===== src/rtl/uart_pkg.sv =====
// Shared constants and state types for the Wishbone UART.
// Register indices are the value of wb.adr[2:1].
package uart_pkg;
    localparam logic [1:0] REG_DATA   = 2'd0;
    localparam logic [1:0] REG_STATUS = 2'd1;
    localparam logic [1:0] REG_DIV    = 2'd2;

    localparam int ST_RX_AVAIL = 0;
    localparam int ST_TX_FULL  = 1;
    localparam int ST_TX_IDLE  = 2;
    localparam int ST_RX_OVR   = 3;
    localparam int ST_RX_FERR  = 4;

    localparam logic [15:0] DIV_MIN = 16'd4;

    typedef enum logic [1:0] {TX_IDLE, TX_START, TX_DATA, TX_STOP} tx_state_t;
    typedef enum logic [1:0] {RX_IDLE, RX_START, RX_DATA, RX_STOP} rx_state_t;

    function automatic logic [15:0] clamp_div(input logic [15:0] v);
        return (v < DIV_MIN) ? DIV_MIN : v;
    endfunction
endpackage


===== src/rtl/if_wb.sv =====
// 16-bit Wishbone bus bundle shared by the J1 interconnect and its slaves.
interface if_wb (
    input logic clk,
    input logic rst
);
    logic        cyc;
    logic        stb;
    logic        we;
    logic [15:0] adr;
    logic [15:0] dat_m;
    logic [15:0] dat_s;
    logic        ack;

    modport master (input clk, rst, dat_s, ack, output cyc, stb, we, adr, dat_m);
    modport slave  (input clk, rst, cyc, stb, we, adr, dat_m, output dat_s, ack);
endinterface


===== src/rtl/sync_fifo.sv =====
// Single-clock FIFO with first-word-fall-through output.
// A push into a full FIFO is accepted only when a pop happens in the same cycle.
module sync_fifo #(
    parameter int WIDTH   = 8,
    parameter int FIFO_AW = 4
) (
    input  logic             clk,
    input  logic             rst,
    input  logic             push,
    input  logic             pop,
    input  logic [WIDTH-1:0] din,
    output logic [WIDTH-1:0] dout,
    output logic             full,
    output logic             empty
);
    localparam int DEPTH = 1 << FIFO_AW;
    localparam logic [FIFO_AW:0] DEPTH_C = (FIFO_AW + 1)'(DEPTH);

    logic [WIDTH-1:0]   mem [DEPTH];
    logic [FIFO_AW-1:0] wr_ptr_q, wr_ptr_d;
    logic [FIFO_AW-1:0] rd_ptr_q, rd_ptr_d;
    logic [FIFO_AW:0]   count_q, count_d;
    logic               do_push;
    logic               do_pop;

    assign empty = (count_q == '0);
    assign full  = (count_q == DEPTH_C);
    assign dout  = mem[rd_ptr_q];

    always_comb begin
        do_pop   = pop & ~empty;
        do_push  = push & (~full | do_pop);
        wr_ptr_d = wr_ptr_q + FIFO_AW'(do_push);
        rd_ptr_d = rd_ptr_q + FIFO_AW'(do_pop);
        count_d  = count_q + (FIFO_AW + 1)'(do_push) - (FIFO_AW + 1)'(do_pop);
    end

    always_ff @(posedge clk) begin
        if (do_push) begin
            mem[wr_ptr_q] <= din;
        end
    end

    always_ff @(posedge clk) begin
        if (rst) begin
            wr_ptr_q <= '0;
            rd_ptr_q <= '0;
            count_q  <= '0;
        end else begin
            wr_ptr_q <= wr_ptr_d;
            rd_ptr_q <= rd_ptr_d;
            count_q  <= count_d;
        end
    end
endmodule


===== src/rtl/wb_uart.sv =====
// Wishbone slave UART: 8N1 transmitter and receiver with 16-deep FIFOs
// and a runtime-programmable bit divisor.
module wb_uart
    import uart_pkg::*;
#(
    parameter int CLK_FREQ = 100_000_000,
    parameter int BAUD     = 115200,
    parameter int FIFO_AW  = 4
) (
    input  logic clk,
    input  logic rst,
    if_wb.slave  wb,
    input  logic uart_rx,
    output logic uart_tx
);
    localparam logic [15:0] DIV_RST = 16'((CLK_FREQ + BAUD / 2) / BAUD);

    logic        ack_q, ack_d;
    logic [15:0] div_q, div_d;
    logic        ovr_q, ovr_d;
    logic        ferr_q, ferr_d;
    logic [1:0]  sel;
    logic        bus_wr, bus_rd, status_rd;
    logic [15:0] rd_data;
    logic        unused_bus;

    logic       tx_push, tx_pop, tx_full, tx_empty, tx_idle;
    logic [7:0] tx_dout;
    logic       rx_push, rx_pop, rx_full, rx_empty;
    logic [7:0] rx_dout;

    tx_state_t   tx_state_q, tx_state_d;
    logic [15:0] tx_cnt_q, tx_cnt_d, tx_div_q, tx_div_d;
    logic [2:0]  tx_bit_q, tx_bit_d;
    logic [7:0]  tx_sh_q, tx_sh_d;
    logic        tx_line_q, tx_line_d;
    logic        tx_bit_end, tx_load;

    rx_state_t   rx_state_q, rx_state_d;
    logic [15:0] rx_cnt_q, rx_cnt_d, rx_div_q, rx_div_d;
    logic [2:0]  rx_bit_q, rx_bit_d;
    logic [7:0]  rx_sh_q, rx_sh_d;
    logic        rx_s1_q, rx_s2_q, rx_s3_q;
    logic        rx_bit_end, ferr_set, ovr_set;

    assign unused_bus = ^{wb.adr[15:3], wb.adr[0], wb.clk, wb.rst};

    // Bus side effects are applied in the ack cycle, while the master still holds the request.
    assign sel       = wb.adr[2:1];
    assign bus_wr    = ack_q & wb.cyc & wb.stb & wb.we;
    assign bus_rd    = ack_q & wb.cyc & wb.stb & ~wb.we;
    assign status_rd = bus_rd & (sel == REG_STATUS);
    assign tx_push   = bus_wr & (sel == REG_DATA);
    assign rx_pop    = bus_rd & (sel == REG_DATA) & ~rx_empty;
    assign tx_idle   = tx_empty & (tx_state_q == TX_IDLE);
    assign uart_tx   = tx_line_q;

    sync_fifo #(.WIDTH(8), .FIFO_AW(FIFO_AW)) u_tx_fifo (
        .clk(clk), .rst(rst), .push(tx_push), .pop(tx_pop), .din(wb.dat_m[7:0]),
        .dout(tx_dout), .full(tx_full), .empty(tx_empty)
    );

    sync_fifo #(.WIDTH(8), .FIFO_AW(FIFO_AW)) u_rx_fifo (
        .clk(clk), .rst(rst), .push(rx_push), .pop(rx_pop), .din(rx_sh_q),
        .dout(rx_dout), .full(rx_full), .empty(rx_empty)
    );

    always_comb begin
        rd_data = 16'h0000;
        case (sel)
            REG_DATA:   rd_data = rx_empty ? 16'h0000 : {8'h00, rx_dout};
            REG_STATUS: begin
                rd_data[ST_RX_AVAIL] = ~rx_empty;
                rd_data[ST_TX_FULL]  = tx_full;
                rd_data[ST_TX_IDLE]  = tx_idle;
                rd_data[ST_RX_OVR]   = ovr_q;
                rd_data[ST_RX_FERR]  = ferr_q;
            end
            REG_DIV:    rd_data = div_q;
            default:    rd_data = 16'h0000;
        endcase
    end

    assign wb.dat_s = ack_q ? rd_data : 16'h0000;
    assign wb.ack   = ack_q;

    always_comb begin
        ack_d  = wb.cyc & wb.stb & ~ack_q;
        div_d  = (bus_wr && sel == REG_DIV) ? clamp_div(wb.dat_m) : div_q;
        ovr_d  = (ovr_q & ~status_rd) | ovr_set;
        ferr_d = (ferr_q & ~status_rd) | ferr_set;
    end

    // Transmitter: a byte waiting at the end of STOP starts immediately, with no idle gap.
    assign tx_bit_end = (tx_cnt_q == tx_div_q - 16'd1);

    always_comb begin
        tx_state_d = tx_state_q;
        tx_cnt_d   = tx_cnt_q;
        tx_div_d   = tx_div_q;
        tx_bit_d   = tx_bit_q;
        tx_sh_d    = tx_sh_q;
        tx_line_d  = tx_line_q;
        tx_load    = 1'b0;
        tx_pop     = 1'b0;
        case (tx_state_q)
            TX_IDLE: tx_load = ~tx_empty;
            TX_START: begin
                tx_cnt_d = tx_cnt_q + 16'd1;
                if (tx_bit_end) begin
                    tx_cnt_d   = 16'd0;
                    tx_bit_d   = 3'd0;
                    tx_line_d  = tx_sh_q[0];
                    tx_state_d = TX_DATA;
                end
            end
            TX_DATA: begin
                tx_cnt_d = tx_cnt_q + 16'd1;
                if (tx_bit_end) begin
                    tx_cnt_d = 16'd0;
                    if (tx_bit_q == 3'd7) begin
                        tx_line_d  = 1'b1;
                        tx_state_d = TX_STOP;
                    end else begin
                        tx_bit_d  = tx_bit_q + 3'd1;
                        tx_sh_d   = {1'b0, tx_sh_q[7:1]};
                        tx_line_d = tx_sh_q[1];
                    end
                end
            end
            TX_STOP: begin
                tx_cnt_d = tx_cnt_q + 16'd1;
                if (tx_bit_end) begin
                    tx_state_d = TX_IDLE;
                    tx_load    = ~tx_empty;
                end
            end
            default: tx_state_d = TX_IDLE;
        endcase
        if (tx_load) begin
            tx_pop     = 1'b1;
            tx_sh_d    = tx_dout;
            tx_div_d   = div_q;
            tx_cnt_d   = 16'd0;
            tx_line_d  = 1'b0;
            tx_state_d = TX_START;
        end
    end

    // Receiver: START checks mid-bit to reject glitches, then samples every div cycles.
    assign rx_bit_end = (rx_cnt_q == rx_div_q - 16'd1);

    always_comb begin
        rx_state_d = rx_state_q;
        rx_cnt_d   = rx_cnt_q;
        rx_div_d   = rx_div_q;
        rx_bit_d   = rx_bit_q;
        rx_sh_d    = rx_sh_q;
        rx_push    = 1'b0;
        ferr_set   = 1'b0;
        ovr_set    = 1'b0;
        case (rx_state_q)
            RX_IDLE: begin
                if (rx_s3_q && !rx_s2_q) begin
                    rx_cnt_d   = 16'd0;
                    rx_div_d   = div_q;
                    rx_state_d = RX_START;
                end
            end
            RX_START: begin
                rx_cnt_d = rx_cnt_q + 16'd1;
                if (rx_cnt_q == (rx_div_q >> 1) - 16'd1) begin
                    rx_cnt_d   = 16'd0;
                    rx_bit_d   = 3'd0;
                    rx_state_d = rx_s2_q ? RX_IDLE : RX_DATA;
                end
            end
            RX_DATA: begin
                rx_cnt_d = rx_cnt_q + 16'd1;
                if (rx_bit_end) begin
                    rx_cnt_d = 16'd0;
                    rx_sh_d  = {rx_s2_q, rx_sh_q[7:1]};
                    rx_bit_d = rx_bit_q + 3'd1;
                    if (rx_bit_q == 3'd7) begin
                        rx_state_d = RX_STOP;
                    end
                end
            end
            RX_STOP: begin
                rx_cnt_d = rx_cnt_q + 16'd1;
                if (rx_bit_end) begin
                    rx_state_d = RX_IDLE;
                    if (!rx_s2_q) begin
                        ferr_set = 1'b1;
                    end else begin
                        rx_push = 1'b1;
                        ovr_set = rx_full & ~rx_pop;
                    end
                end
            end
            default: rx_state_d = RX_IDLE;
        endcase
    end

    always_ff @(posedge clk) begin
        if (rst) begin
            ack_q      <= 1'b0;
            div_q      <= DIV_RST;
            ovr_q      <= 1'b0;
            ferr_q     <= 1'b0;
            tx_state_q <= TX_IDLE;
            tx_cnt_q   <= 16'd0;
            tx_div_q   <= DIV_RST;
            tx_bit_q   <= 3'd0;
            tx_sh_q    <= 8'd0;
            tx_line_q  <= 1'b1;
            rx_state_q <= RX_IDLE;
            rx_cnt_q   <= 16'd0;
            rx_div_q   <= DIV_RST;
            rx_bit_q   <= 3'd0;
            rx_sh_q    <= 8'd0;
            rx_s1_q    <= 1'b1;
            rx_s2_q    <= 1'b1;
            rx_s3_q    <= 1'b1;
        end else begin
            ack_q      <= ack_d;
            div_q      <= div_d;
            ovr_q      <= ovr_d;
            ferr_q     <= ferr_d;
            tx_state_q <= tx_state_d;
            tx_cnt_q   <= tx_cnt_d;
            tx_div_q   <= tx_div_d;
            tx_bit_q   <= tx_bit_d;
            tx_sh_q    <= tx_sh_d;
            tx_line_q  <= tx_line_d;
            rx_state_q <= rx_state_d;
            rx_cnt_q   <= rx_cnt_d;
            rx_div_q   <= rx_div_d;
            rx_bit_q   <= rx_bit_d;
            rx_sh_q    <= rx_sh_d;
            rx_s1_q    <= uart_rx;
            rx_s2_q    <= rx_s1_q;
            rx_s3_q    <= rx_s2_q;
        end
    end
endmodule

===== src/flat_wrapper.sv =====
// flat-port wrapper written by rule: the top's interface ports become plain ports
module wb_uart_flat import uart_pkg::*;
#(
    parameter int CLK_FREQ = 100_000_000,
    parameter int BAUD     = 115200,
    parameter int FIFO_AW  = 4
)
  (clk, rst, uart_rx, uart_tx, wb_cyc, wb_stb, wb_we, wb_adr, wb_dat_m, wb_dat_s, wb_ack);
  if_wb wb_i (.clk(clk), .rst(rst));
  input  logic clk;
  input  logic rst;
  input  logic uart_rx;
  output logic uart_tx;
  input wire logic [$bits(wb_i.cyc)-1:0] wb_cyc;
  input wire logic [$bits(wb_i.stb)-1:0] wb_stb;
  input wire logic [$bits(wb_i.we)-1:0] wb_we;
  input wire logic [$bits(wb_i.adr)-1:0] wb_adr;
  input wire logic [$bits(wb_i.dat_m)-1:0] wb_dat_m;
  output wire logic [$bits(wb_i.dat_s)-1:0] wb_dat_s;
  output wire logic [$bits(wb_i.ack)-1:0] wb_ack;
  assign wb_i.cyc = wb_cyc;
  assign wb_i.stb = wb_stb;
  assign wb_i.we = wb_we;
  assign wb_i.adr = wb_adr;
  assign wb_i.dat_m = wb_dat_m;
  assign wb_dat_s = wb_i.dat_s;
  assign wb_ack = wb_i.ack;
  wb_uart #(.CLK_FREQ(CLK_FREQ), .BAUD(BAUD), .FIFO_AW(FIFO_AW)) u_core (.clk(clk), .rst(rst), .wb(wb_i), .uart_rx(uart_rx), .uart_tx(uart_tx));
endmodule

===== config.mk =====
export PLATFORM = ihp-sg13g2
export DESIGN_NAME = wb_uart_flat
export DESIGN_NICKNAME = d
export VERILOG_FILES = /design/src/rtl/uart_pkg.sv /design/src/rtl/if_wb.sv /design/src/rtl/sync_fifo.sv /design/src/rtl/wb_uart.sv /design/src/flat_wrapper.sv
export SDC_FILE = /design/constraint.sdc
export NUM_CORES = 1
export LEC_CHECK = 0
export ABC_AREA = 1
export BUFFER_PORTS_ARGS = -buffer_cell sg13g2_buf_2
export CORE_UTILIZATION = 57
export CTS_BUF_LIST = sg13g2_buf_8
export DETAILED_ROUTE_END_ITERATION = 7
export HOLD_SLACK_MARGIN = 0.02
export PLACE_DENSITY = 0.77
export SLEW_MARGIN = 20
export SYNTH_ARGS = -nofsm -noshare
export SYNTH_HDL_FRONTEND = slang
export SYNTH_HIERARCHICAL = 1
export SYNTH_SLANG_ARGS = --single-unit

===== constraint.sdc =====
create_clock -name clk -period 5.83 [get_ports clk]
set_input_delay 0.8745 -clock clk [delete_from_list [all_inputs] [get_ports clk]]
set_output_delay 0.8745 -clock clk [all_outputs]
set_load 0.1 [all_outputs]

==> metrics.txt, run 1 <==
run status completed; largest net degree at the start of global routing 9; reported leakage power 1600 nW; final antenna diode count 0; total count of max-transition violations in the final report 0; worst hold path depth 1; I/O Pins 56; cts-stage hold buffer count 0; worst relative slew slack 79.6%; number of port buffers 41; number of global-route vias before repair 17,739; Mapped Cells 2,576; number of flip-flops and latches in the synthesized netlist 395; final routed wire length divided by cell count 22.3 µm; final instance area 42,500 µm²; crit path launch type register; clock tree sinks 395; Hold Crit Class register to register; root cell of the clock tree buf_8; net count reported at finish 3,139; routed vias 18,043; number of setup buffers added after CTS 0; count of final hold-check violations 0; core area 65,200 µm²; post-detail-place hpwl 53,800 µm; DRC Markers 0; depth of the worst register-to-register path 22; Slew @ Worst Pin 0.513 ns; sequential area share after synthesis 51.0%; minimum period implied by the final worst setup slack 3.57 ns; final setup TNS 0 ns; number of levels in the clock H-tree 3; routability congestion estimate from global placement 0.481; Highest Clock Rate 280 MHz; leftover overflow at the end of global routing 0; maximum buffer depth of the clock tree 3; Starting Density 58.2%; remaining number of nets flagged by the antenna check after routing 0; largest driver fanout on the critical path 8; power density cells 125 nW/µm²; cell taking the most area after synthesis dfrbpq_1; top cells by area in the synthesized netlist dfrbpq_1 (51%), nand2_1 (10%), o21ai_1 (9.6%), nand3_1 (5.3%), a21oi_1 (4.5%); post-synthesis instance area 37,900 µm²; setup repair after global routing missed its margin false; kind of critical path register to register; ratio of final minimum period to clock period 61.3%; Required @ worst endpoint 6.02 ns; Setup WS pre-CTS 2.35 ns; horizontal die dimension 293 µm; setup slack after layout 2.26 ns; Setup-failing EPs final 0; most frequent standard cell in the layout excluding fill and tap cells nand2_1; clk_skew 0.0188 ns; signed area change from the synthesized netlist to the final layout 12.1%; proportion of netlist area held by the largest area contributor 51.0%; Syn Area/Cell 14.7 µm²; Syn. warnings 6; endpoint type of the worst setup path register; overall power after layout 0.00533 W; Resized Gates After CTS 0; CTS tree built; Vert. Die Dim 293 µm; # Taps 0; slack of the worst reg-to-reg path 2.26 ns; die area 85,800 µm²; fraction of layout instances using a drive strength above 1 6.12%; count of distinct cell types in the synthesized netlist 32; first-pass GRT wire length 112,000 µm; crit path DAT 3.76 ns; highest-count cells in the layout ignoring fill and taps nand2_1 (521), o21ai_1 (403), dfrbpq_1 (395), tiehi (395), inv_1 (246); total routing resource utilization after global routing 10.6%; number of buffers added by the clock tree synthesis step 59; routed via count divided by cell count 5.81; total wire length 69,400 µm; instance area after placement 41,000 µm²; number of iterations in the first detailed-routing pass 5; number of antenna violations at the first check in global routing 0; count of filler cells inserted in the layout 3,328; Reg clk slew, reported paths 0.03 ns; max-fanout violation count 0; floorplan row count 67; VDD IR-drop max 4990 µV; reported max-cap violation count 0; Starting DRT DRC Count 1,143; Clock Latency Late Sink 0.32 ns
[logic make-up after synthesis]
family / synth area share (%)
simple gates: 23.8
xor+xnor: 2.53
compound gates: 14.5
buf+inv: 8.04
flops: 51.0
other cells: 0.0574
[power by group]
part	switching [W]	internal, W	total [W]
registers	0.0000106	0.00366	0.00367
clock network	0.000676	0.000821	0.00150
logic	0.000122	0.0000413	0.000164
total	0.000809	0.00452	0.00533
[state kept, by name (all words and copies together), names as in the netlist, 5 cells and up]
register                  cells
u_core/rx_sh_q                8
u_core/div_q                 16
u_core/tx_div_q              16
u_core/u_rx_fifo/count_q      5
u_core/tx_sh_q                8
u_core/u_tx_fifo/mem        128
u_core/rx_div_q              16
u_core/u_tx_fifo/count_q      5
u_core/rx_cnt_q              16
u_core/tx_cnt_q              16
u_core/u_rx_fifo/mem        128
[synth_stat cells (all sizes together)]
master / count
a21oi: 188
and3: 3
and2: 9
o21ai: 403
nand3b: 1
a22oi: 11
a21o: 1
nand2b: 50
nor2: 129
nand2: 551
nand3: 220
dfrbpq: 395
nor3: 69
nand4: 26
xnor2: 63
nor2b: 21
inv: 253
nor4: 5
xor2: 3
tiehi: 3
buf: 172
[final timing paths]
check / from / endpoint
worst min register to register: u_core/wb.ack / u_core/wb.ack
worst max-delay path: u_core/rx_div_q[1] / u_core/u_rx_fifo/mem[12][2]
worst min-delay path: u_core/wb.ack / u_core/wb.ack
worst max register to register: u_core/rx_div_q[1] / u_core/u_rx_fifo/mem[12][2]
[final cells by class]
class	count	area (µm²)	area share (%)
inverters	253	1400	3.30
tie cells	395	2870	6.75
repair buffers	244	1850	4.34
clock buffers	65	1530	3.61
clock inverters	1	10.9	0.0256
flip-flops and latches	395	19400	45.5
multi-input cells	1753	15500	36.5
[through the flow]
step,util (%),hold WS (ns),std cells
after floorplan,-,0.253,2968
after global placement,62.9,0.258,3040
after detailed placement,62.9,0.278,3040
after CTS,65.2,0.289,3106
after global routing,65.2,0.301,3106
final,65.2,0.285,3106
[metal layers]
| layer | routed length [µm] | up-vias | GRT usage [%] | part of all wire (%) |
|---|---|---|---|---|
| Metal1 | - | 9389 | - | - |
| Metal2 | 36300 | 8091 | 26.7 | 52 |
| Metal3 | 29700 | 553 | 16.5 | 43 |
| Metal4 | 3250 | 10 | 0.269 | 4.7 |
| Metal5 | 62 | - | 0 | 0.089 |
[worst max-delay path, cell delays in order (launching register included)]
cell	delay, ns
dfrbpq_1	0.24
nor3_2	0.14
nand2_2	0.09
nor2_2	0.09
nand2_2	0.10
nor3_2	0.19
nand3_1	0.24
nor2_1	0.14
nand2_1	0.12
nand2_1	0.07
nand2_1	0.07
nand2_1	0.05
nand3_1	0.13
nor2_1	0.09
nand2_1	0.10
nor3_1	0.37
nand2_1	0.19
nor2_2	0.20
nand3_1	0.38
buf_1	0.21
buf_1	0.14
nand2_1	0.05
o21ai_1	0.05
No activity file was read; power rests on OpenSTA's default activity.
==> inputs of run 2 (changes only) <==
--- a/config.mk
+++ b/config.mk
@@ -5,13 +5,13 @@
 export SDC_FILE = /design/constraint.sdc
 export NUM_CORES = 1
 export LEC_CHECK = 0
-export ABC_AREA = 1
+export ABC_AREA = 0
 export BUFFER_PORTS_ARGS = -buffer_cell sg13g2_buf_2
 export CORE_UTILIZATION = 57
 export CTS_BUF_LIST = sg13g2_buf_8
 export DETAILED_ROUTE_END_ITERATION = 7
 export HOLD_SLACK_MARGIN = 0.02
-export PLACE_DENSITY = 0.77
+export PLACE_DENSITY = 0.76
 export SLEW_MARGIN = 20
 export SYNTH_ARGS = -nofsm -noshare
 export SYNTH_HDL_FRONTEND = slang
==> constraint.sdc (replaced) <==
create_clock -name clk -period 3.4 [get_ports clk]
set_input_delay 0.51 -clock clk [delete_from_list [all_inputs] [get_ports clk]]
set_output_delay 0.51 -clock clk [all_outputs]
set_load 0.1 [all_outputs]
==> run 2 against run 1 <==
  * Total power grew 72%
  * Flip-flop and latch count is the same
  * Via count shrank 18%
  * Wire length shrank 4.6%
  * Register-to-register slack lost 1.7 ns
  * Hold slack gained 0.0066 ns
  * Cell count shrank 24%
  * Clock power grew 73%
  * Largest cell class unchanged
==> metrics.txt, run 2 <==
cts-stage hold buffer count 0 (unchanged); crit path max-delay cell type nand2_1; routed vias 14,791 (-18%); floorplan row count 68 (+1.5%); number of gates on the worst path with buffers counted 10 (-55%); # Taps 0 (unchanged); post-detail-place hpwl 49,300 µm (-8.3%); final setup TNS 0 ns (unchanged); VDD IR-drop max 3340 µV (-33%); max-fanout violation count 0 (unchanged); signed area change from the synthesized netlist to the final layout 8.36%; count of buffering cells on the critical path with inverters included 0 (-2); crit path DAT 3.05 ns (-0.71 ns); fraction of layout instances using a drive strength above 1 6.08% (-0.041 points); DRC Markers 0 (unchanged); sequential area share after synthesis 49.8% (-1.2 points); minimum period implied by the final worst setup slack 2.85 ns (-0.723 ns); Starting Density 58.0% (-0.18 points); number of flip-flops and latches in the synthesized netlist 395 (unchanged); Slew @ Worst Pin 0.663 ns (+0.150 ns); cells along the critical path nor3_1 -> nand4_1 -> or4_1 -> and4_1 -> nor4_1 -> and3_1 -> nand2b_1 -> a21oi_1 -> nand2_1 -> mux2_1; Vert. Die Dim 296 µm (+1.1%); number of global-route vias before repair 15,320 (-14%); top flip-flop cell by instance count after synthesis dfrbpq_1; number of port buffers 41 (unchanged); origin of the critical flop-to-flop path u_core/rx_div_q[1]; Required @ worst endpoint 3.60 ns (-2.42 ns); first-pass GRT wire length 104,000 µm (-6.5%); total routing resource utilization after global routing 9.79% (-0.81 points); Clock Latency Late Sink 0.32 ns (about the same); number of buffers added by the clock tree synthesis step 59 (unchanged); final routed wire length divided by cell count 27.9 µm (+25%); cell taking the most area after synthesis dfrbpq_1; power density cells 218 nW/µm² (+73%); Setup-failing EPs final 0 (unchanged); max incr delay on CP 0.41 ns (+0.03 ns); Resized Gates After CTS 0 (unchanged); worst hold slack after final layout 0.292 ns (+0.00664 ns); overall power after layout 0.00916 W (+72%); clock tree sinks 395 (unchanged); number of levels in the clock H-tree 3 (unchanged); startpoint of the worst setup timing path u_core/rx_div_q[1]; number of setup buffers added after CTS 0 (unchanged); reported max-cap violation count 0 (unchanged); clk_skew 0.0151 ns (-0.00369 ns); net count reported at finish 2,401 (-24%); post-synthesis instance area 38,900 µm² (+2.5%); routability congestion estimate from global placement 0.467 (-2.8%); cell family contributing the most delay on the critical path simple AND/OR/NAND/NOR gates; Syn Area/Cell 20.0 µm² (+36%); largest net degree at the start of global routing 9 (unchanged); worst relative slew slack 73.6% (-6.0 points); count of distinct cell types in the synthesized netlist 41 (+28%); setup repair after global routing missed its margin false; most instantiated cells after synthesis dfrbpq_1 (395), mux2_1 (278), nand2_1 (181); total wire length 66,200 µm (-4.6%); count of filler cells inserted in the layout 3,268 (-1.8%); final standard cell utilization of the core 62.9% (-2.4 points); placed instance count 2,302 (-24%); registers with the highest flip-flop counts u_core/u_rx_fifo/mem (128), u_core/u_tx_fifo/mem (128); CTS tree built; number of antenna violations at the first check in global routing 0 (unchanged); horizontal die dimension 296 µm (+1.1%); final antenna diode count 0 (unchanged); remaining number of nets flagged by the antenna check after routing 0 (unchanged); reg-to-reg critical path endpoint u_core/u_rx_fifo/mem[8][2]; ratio of final minimum period to clock period 83.9% (+23 points); proportion of netlist area held by the largest area contributor 49.8% (-1.2 points); depth of the worst register-to-register path 10 (-55%); crit path capture u_core/u_rx_fifo/mem[8][2]; crit path launch type register; total count of max-transition violations in the final report 0 (unchanged); Starting DRT DRC Count 879 (-23%); count of final hold-check violations 0 (unchanged); root cell of the clock tree buf_8; endpoint type of the worst setup path register; number of iterations in the first detailed-routing pass 4 (-1); Hold Crit Class register to register; die area 87,700 µm² (+2.2%); largest driver fanout on the critical path 8 (unchanged); Reg clk slew, reported paths 0.03 ns (about the same); kind of critical path register to register; core area 67,000 µm² (+2.8%); Highest Clock Rate 351 MHz (+25%); top cells by area in the synthesized netlist dfrbpq_1 (50%), mux2_1 (13%), mux4_1 (6.4%), nand2_1 (3.4%), buf_8 (2.9%); run status completed; Syn. warnings 6 (unchanged); routed via count divided by cell count 6.24 (+7.4%); Mapped Cells 1,945 (-24%); non-filler cells in the finished layout 2,370 (-24%); reported leakage power 1760 nW (+10%); highest-count cells in the layout ignoring fill and taps dfrbpq_1 (395), tiehi (395), mux2_1 (278); I/O Pins 56 (unchanged); slack of the worst reg-to-reg path 0.55 ns (-1.71 ns); maximum buffer depth of the clock tree 3 (unchanged); leftover overflow at the end of global routing 0 (unchanged); library cell with the highest instance count after synthesis dfrbpq_1
-- run 2: changes by cell type after synthesis, moves of 26 or more --
cell / delta
a21oi_1: -99
a22oi_1: +38
buf_2: -34
buf_8: +40
inv_1: -187
mux2_1: +278
mux4_1: +65
nand2_1: -340
nand2_2: -30
nand2b_1: -26
nand3_1: -167
nor2_1: -33
o21ai_1: -338
xor2_1: +32
-- run 2: tightest hold or removal path: cells and delay by family (launching register included) --
kind / cells / cell delay, ns
flops: 1 / 0.18
compound gates: 1 / 0.04
simple gates: 1 / 0.04
-- run 2: worst min-delay path by stage --
stage	startpoint	to	slack (ns)	depth (start not counted)
floorplan	u_core/ovr_q	u_core/ovr_q	0.26	2
global placement	u_core/rx_s1_q	u_core/rx_s2_q	0.27	1
detailed placement	u_core/ovr_q	u_core/ovr_q	0.28	2
CTS	u_core/ovr_q	u_core/ovr_q	0.29	2
global route	u_core/ovr_q	u_core/ovr_q	0.31	2
finish	u_core/ovr_q	u_core/ovr_q	0.29	2
-- run 2: per-layer routing --
| metal | track usage [%] | wire length, µm | vias up |
|---|---|---|---|
| Metal1 | - | - | 7639 |
| Metal2 | 24.6 | 35300 | 6773 |
| Metal3 | 15.5 | 29000 | 379 |
| Metal4 | 0.0631 | 1890 | 0 |
| Metal5 | 0 | 0 | - |
-- run 2: logic make-up (layout without fill, tap and decap cells) --
| group | Yosys count | count (layout) | share of synthesized area (%) |
|---|---|---|---|
| xor+xnor | 75 | 75 | 2.80 |
| other cells | 3 | 395 | 0.0560 |
| buf+inv | 269 | 302 | 7.32 |
| compound gates | 232 | 232 | 5.97 |
| mux | 343 | 343 | 19.4 |
| flops | 395 | 395 | 49.8 |
| simple gates | 628 | 628 | 14.7 |
-- run 2: layout make-up --
| cell class | count | area, µm² | area share [%] |
|---|---|---|---|
| multi-input combinational | 1278 | 16600 | 39.5 |
| sequential | 395 | 19400 | 46.0 |
| inverter | 60 | 332 | 0.789 |
| clock buffer | 66 | 1560 | 3.70 |
| tie | 395 | 2870 | 6.81 |
| timing repair buffer | 174 | 1350 | 3.20 |
| clock inverter | 2 | 10.9 | 0.0259 |
-- run 2: through the flow --
stage | cell area, µm² | setup slack (ns)
after global placement | 40500 | 0.663
after detailed placement | 40500 | 0.612
after floorplan | 41700 | 0.953
final | 42100 | 0.548
after CTS | 42100 | 0.561
after global routing | 42100 | 0.312
-- run 2: report_power, final --
group          internal, W  switching (W)
Sequential         0.00628      0.0000190
Combinational    0.0000683       0.000185
Clock              0.00143        0.00117
Total              0.00778        0.00138
==> inputs of run 3 (changes only) <==
==> constraint.sdc (replaced) <==
create_clock -name clk -period 2.95 [get_ports clk]
set_input_delay 0.4425 -clock clk [delete_from_list [all_inputs] [get_ports clk]]
set_output_delay 0.4425 -clock clk [all_outputs]
set_load 0.1 [all_outputs]
==> run 3 against run 2 <==
  * Via count up 0.28%
  * Non-clock buffer count up 11
  * Clock-buffer cell count unchanged
  * Critical path depth up 2
  * Wire length down 0.19%
  * Highest routed layer is now Metal5
==> metrics.txt, run 3 (synthesized netlist as in run 2, its figures left out) <==
max-fanout violation count 0 (unchanged); origin of the critical flop-to-flop path u_core/rx_div_q[4]; number of buffers added by the clock tree synthesis step 59 (unchanged); routability congestion estimate from global placement 0.459 (-1.8%); post-detail-place hpwl 49,500 µm (+0.29%); core area 67,000 µm² (unchanged); first-pass GRT wire length 104,000 µm (-0.61%); routed vias 14,833 (+0.28%); worst hold path depth 1 (-1); placed instance count 2,310 (+0.35%); reg-to-reg critical path endpoint u_core/u_rx_fifo/mem[13][7]; total routing resource utilization after global routing 9.69% (-0.10 points); maximum buffer depth of the clock tree 3 (unchanged); Highest Clock Rate 361 MHz (+3.0%); worst hold slack after final layout 0.291 ns (-0.000504 ns); endpoint type of the worst setup path register; clk_skew 0.0168 ns (+0.00173 ns); count of final hold-check violations 0 (unchanged); Starting Density 58.0% (unchanged); routed via count divided by cell count 6.23 (-0.14%); Required @ worst endpoint 3.14 ns (-0.46 ns); leftover overflow at the end of global routing 0 (unchanged); registers with the highest flip-flop counts u_core/u_rx_fifo/mem (128), u_core/u_tx_fifo/mem (128); CTS tree built; number of port buffers 41 (unchanged); crit path DAT 2.95 ns (-0.10 ns); setup slack after layout 0.182 ns (-0.367 ns); number of antenna violations at the first check in global routing 0 (unchanged); fraction of layout instances using a drive strength above 1 6.22% (+0.14 points); run status completed; final antenna diode count 0 (unchanged); final setup TNS 0 ns (unchanged); Hold Crit Class register to register; I/O Pins 56 (unchanged); net count reported at finish 2,412 (+0.46%); setup repair after global routing missed its margin false; proportion of power drawn by combinational gates 2.8% (about the same); clock tree sinks 395 (unchanged); hold wc startpoint u_core/rx_s1_q; signed area change from the synthesized netlist to the final layout 8.58%; Reg clk slew, reported paths 0.04 ns (about the same); total wire length 66,000 µm (-0.19%); largest driver fanout on the critical path 8 (unchanged); horizontal die dimension 296 µm (unchanged); kind of critical path register to register; reported max-cap violation count 0 (unchanged); DRC Markers 0 (unchanged); minimum period implied by the final worst setup slack 2.77 ns (-0.0835 ns); VDD IR-drop max 24,000 µV (+620%); slack of the worst reg-to-reg path 0.18 ns (-0.37 ns); floorplan row count 68 (unchanged); reported leakage power 1780 nW (+0.90%); remaining number of nets flagged by the antenna check after routing 0 (unchanged); depth of the worst register-to-register path 12 (+2); Setup-failing EPs final 0 (unchanged); crit path launch type register; root cell of the clock tree buf_8; terminating pin of the worst hold path u_core/rx_s2_q; Flop pwr share 68.9% (about the same); number of global-route vias before repair 15,274 (-0.30%); Setup WS pre-CTS 0.183 ns (-0.429 ns); power density cells 250 nW/µm² (+15%); total count of max-transition violations in the final report 0 (unchanged); ratio of final minimum period to clock period 93.8% (+10 points); Slew @ Worst Pin 0.508 ns (-0.155 ns); proportion of total power due to net switching 14.9% (-0.11 points); number of iterations in the first detailed-routing pass 5 (+1); cell-internal power 0.00897 W (+15%); highest-count cells in the layout ignoring fill and taps dfrbpq_1 (395), tiehi (395), mux2_1 (278); die area 87,700 µm² (unchanged); Vert. Die Dim 296 µm (unchanged); final instance area 42,200 µm² (+0.21%); # Taps 0 (unchanged); final routed wire length divided by cell count 27.7 µm (-0.61%); switching power 0.00157 W (+14%); worst relative slew slack 79.7% (+6.2 points); cts-stage hold buffer count 0 (unchanged); instance area after placement 40,600 µm² (+0.17%); Starting DRT DRC Count 969 (+10%); share of total power in the clock network 28.3% (about the same); number of levels in the clock H-tree 3 (unchanged); largest net degree at the start of global routing 9 (unchanged); Clock Latency Late Sink 0.31 ns (about the same); non-filler cells in the finished layout 2,380 (+0.42%)
-- run 3: cell count changes in the layout (fill, tap and decap cells not counted), sizes merged --
cell,previous run,this run
inv,62,61
buf,240,251
-- run 3: worst max path at each step --
| stage | from | to | slack (ns) | cells past startpoint |
|---|---|---|---|---|
| floorplan | u_core/tx_div_q[0] | u_core/u_tx_fifo/mem[15][0] | 0.50 | 19 |
| global placement | u_core/rx_div_q[0] | u_core/u_rx_fifo/mem[11][5] | 0.26 | 10 |
| detailed placement | u_core/rx_div_q[0] | u_core/u_rx_fifo/mem[13][7] | 0.18 | 10 |
| CTS | u_core/rx_div_q[5] | u_core/u_rx_fifo/mem[13][4] | 0.16 | 10 |
| global route | u_core/rx_div_q[4] | u_core/u_rx_fifo/mem[11][4] | 0.04 | 12 |
| finish | u_core/rx_div_q[4] | u_core/u_rx_fifo/mem[13][7] | 0.18 | 12 |
-- run 3: cell type report --
class                           count  area [µm²]
Clock buffer                       66        1560
Clock inverter                      1        7.26
Fill cell                        3166       24800
Inverter                           60         332
Multi-Input combinational cell   1278       16600
Sequential cell                   395       19400
Tie cell                          395        2870
Timing Repair Buffer              185        1440
-- run 3: metrics by stage --
stage | total power, W | util [%]
after CTS | 0.0106 | 63.0
after global placement | 0.00761 | 60.6
after detailed placement | 0.00762 | 60.6
final | 0.0105 | 63.0
after floorplan | 0.00756 | -
after global routing | 0.0108 | 63.0
-- run 3: worst max-delay path, stage by stage (launching register included) --
cell and delay [ns]:
dfrbpq_1 0.18, buf_1 0.17, or4_2 0.35, nor2_1 0.14
nand2_1 0.08, o21ai_1 0.12, nand4_1 0.24, nor4_1 0.28
and3_1 0.22, nand2_1 0.09, a21o_1 0.24, nor2_2 0.30
mux2_1 0.23
-- run 3: what timing repair did --
action,4_1_cts,5_1_grt
resized for setup,0,0
setup buffers,0,3
setup endpoints to repair,0,76
-- run 3: power groups by stage --
stage / clock network [W] / registers [W] / logic (W)
CTS: 0.00301 / 0.00726 / 0.000280
global route: 0.00321 / 0.00726 / 0.000329
floorplan: 0 / 0.00733 / 0.000233
finish: 0.00299 / 0.00727 / 0.000292
global placement: 0 / 0.00734 / 0.000275
detailed placement: 0 / 0.00734 / 0.000279
-- run 3: metal layers --
| layer | part of all wire (%) | wire length, µm | up-vias | track usage, % |
|---|---|---|---|---|
| Metal1 | - | - | 7675 | - |
| Metal2 | 53 | 34900 | 6735 | 24.4 |
| Metal3 | 43 | 28700 | 415 | 15.2 |
| Metal4 | 3.6 | 2410 | 8 | 0.0437 |
| Metal5 | 0.051 | 34 | - | 0 |
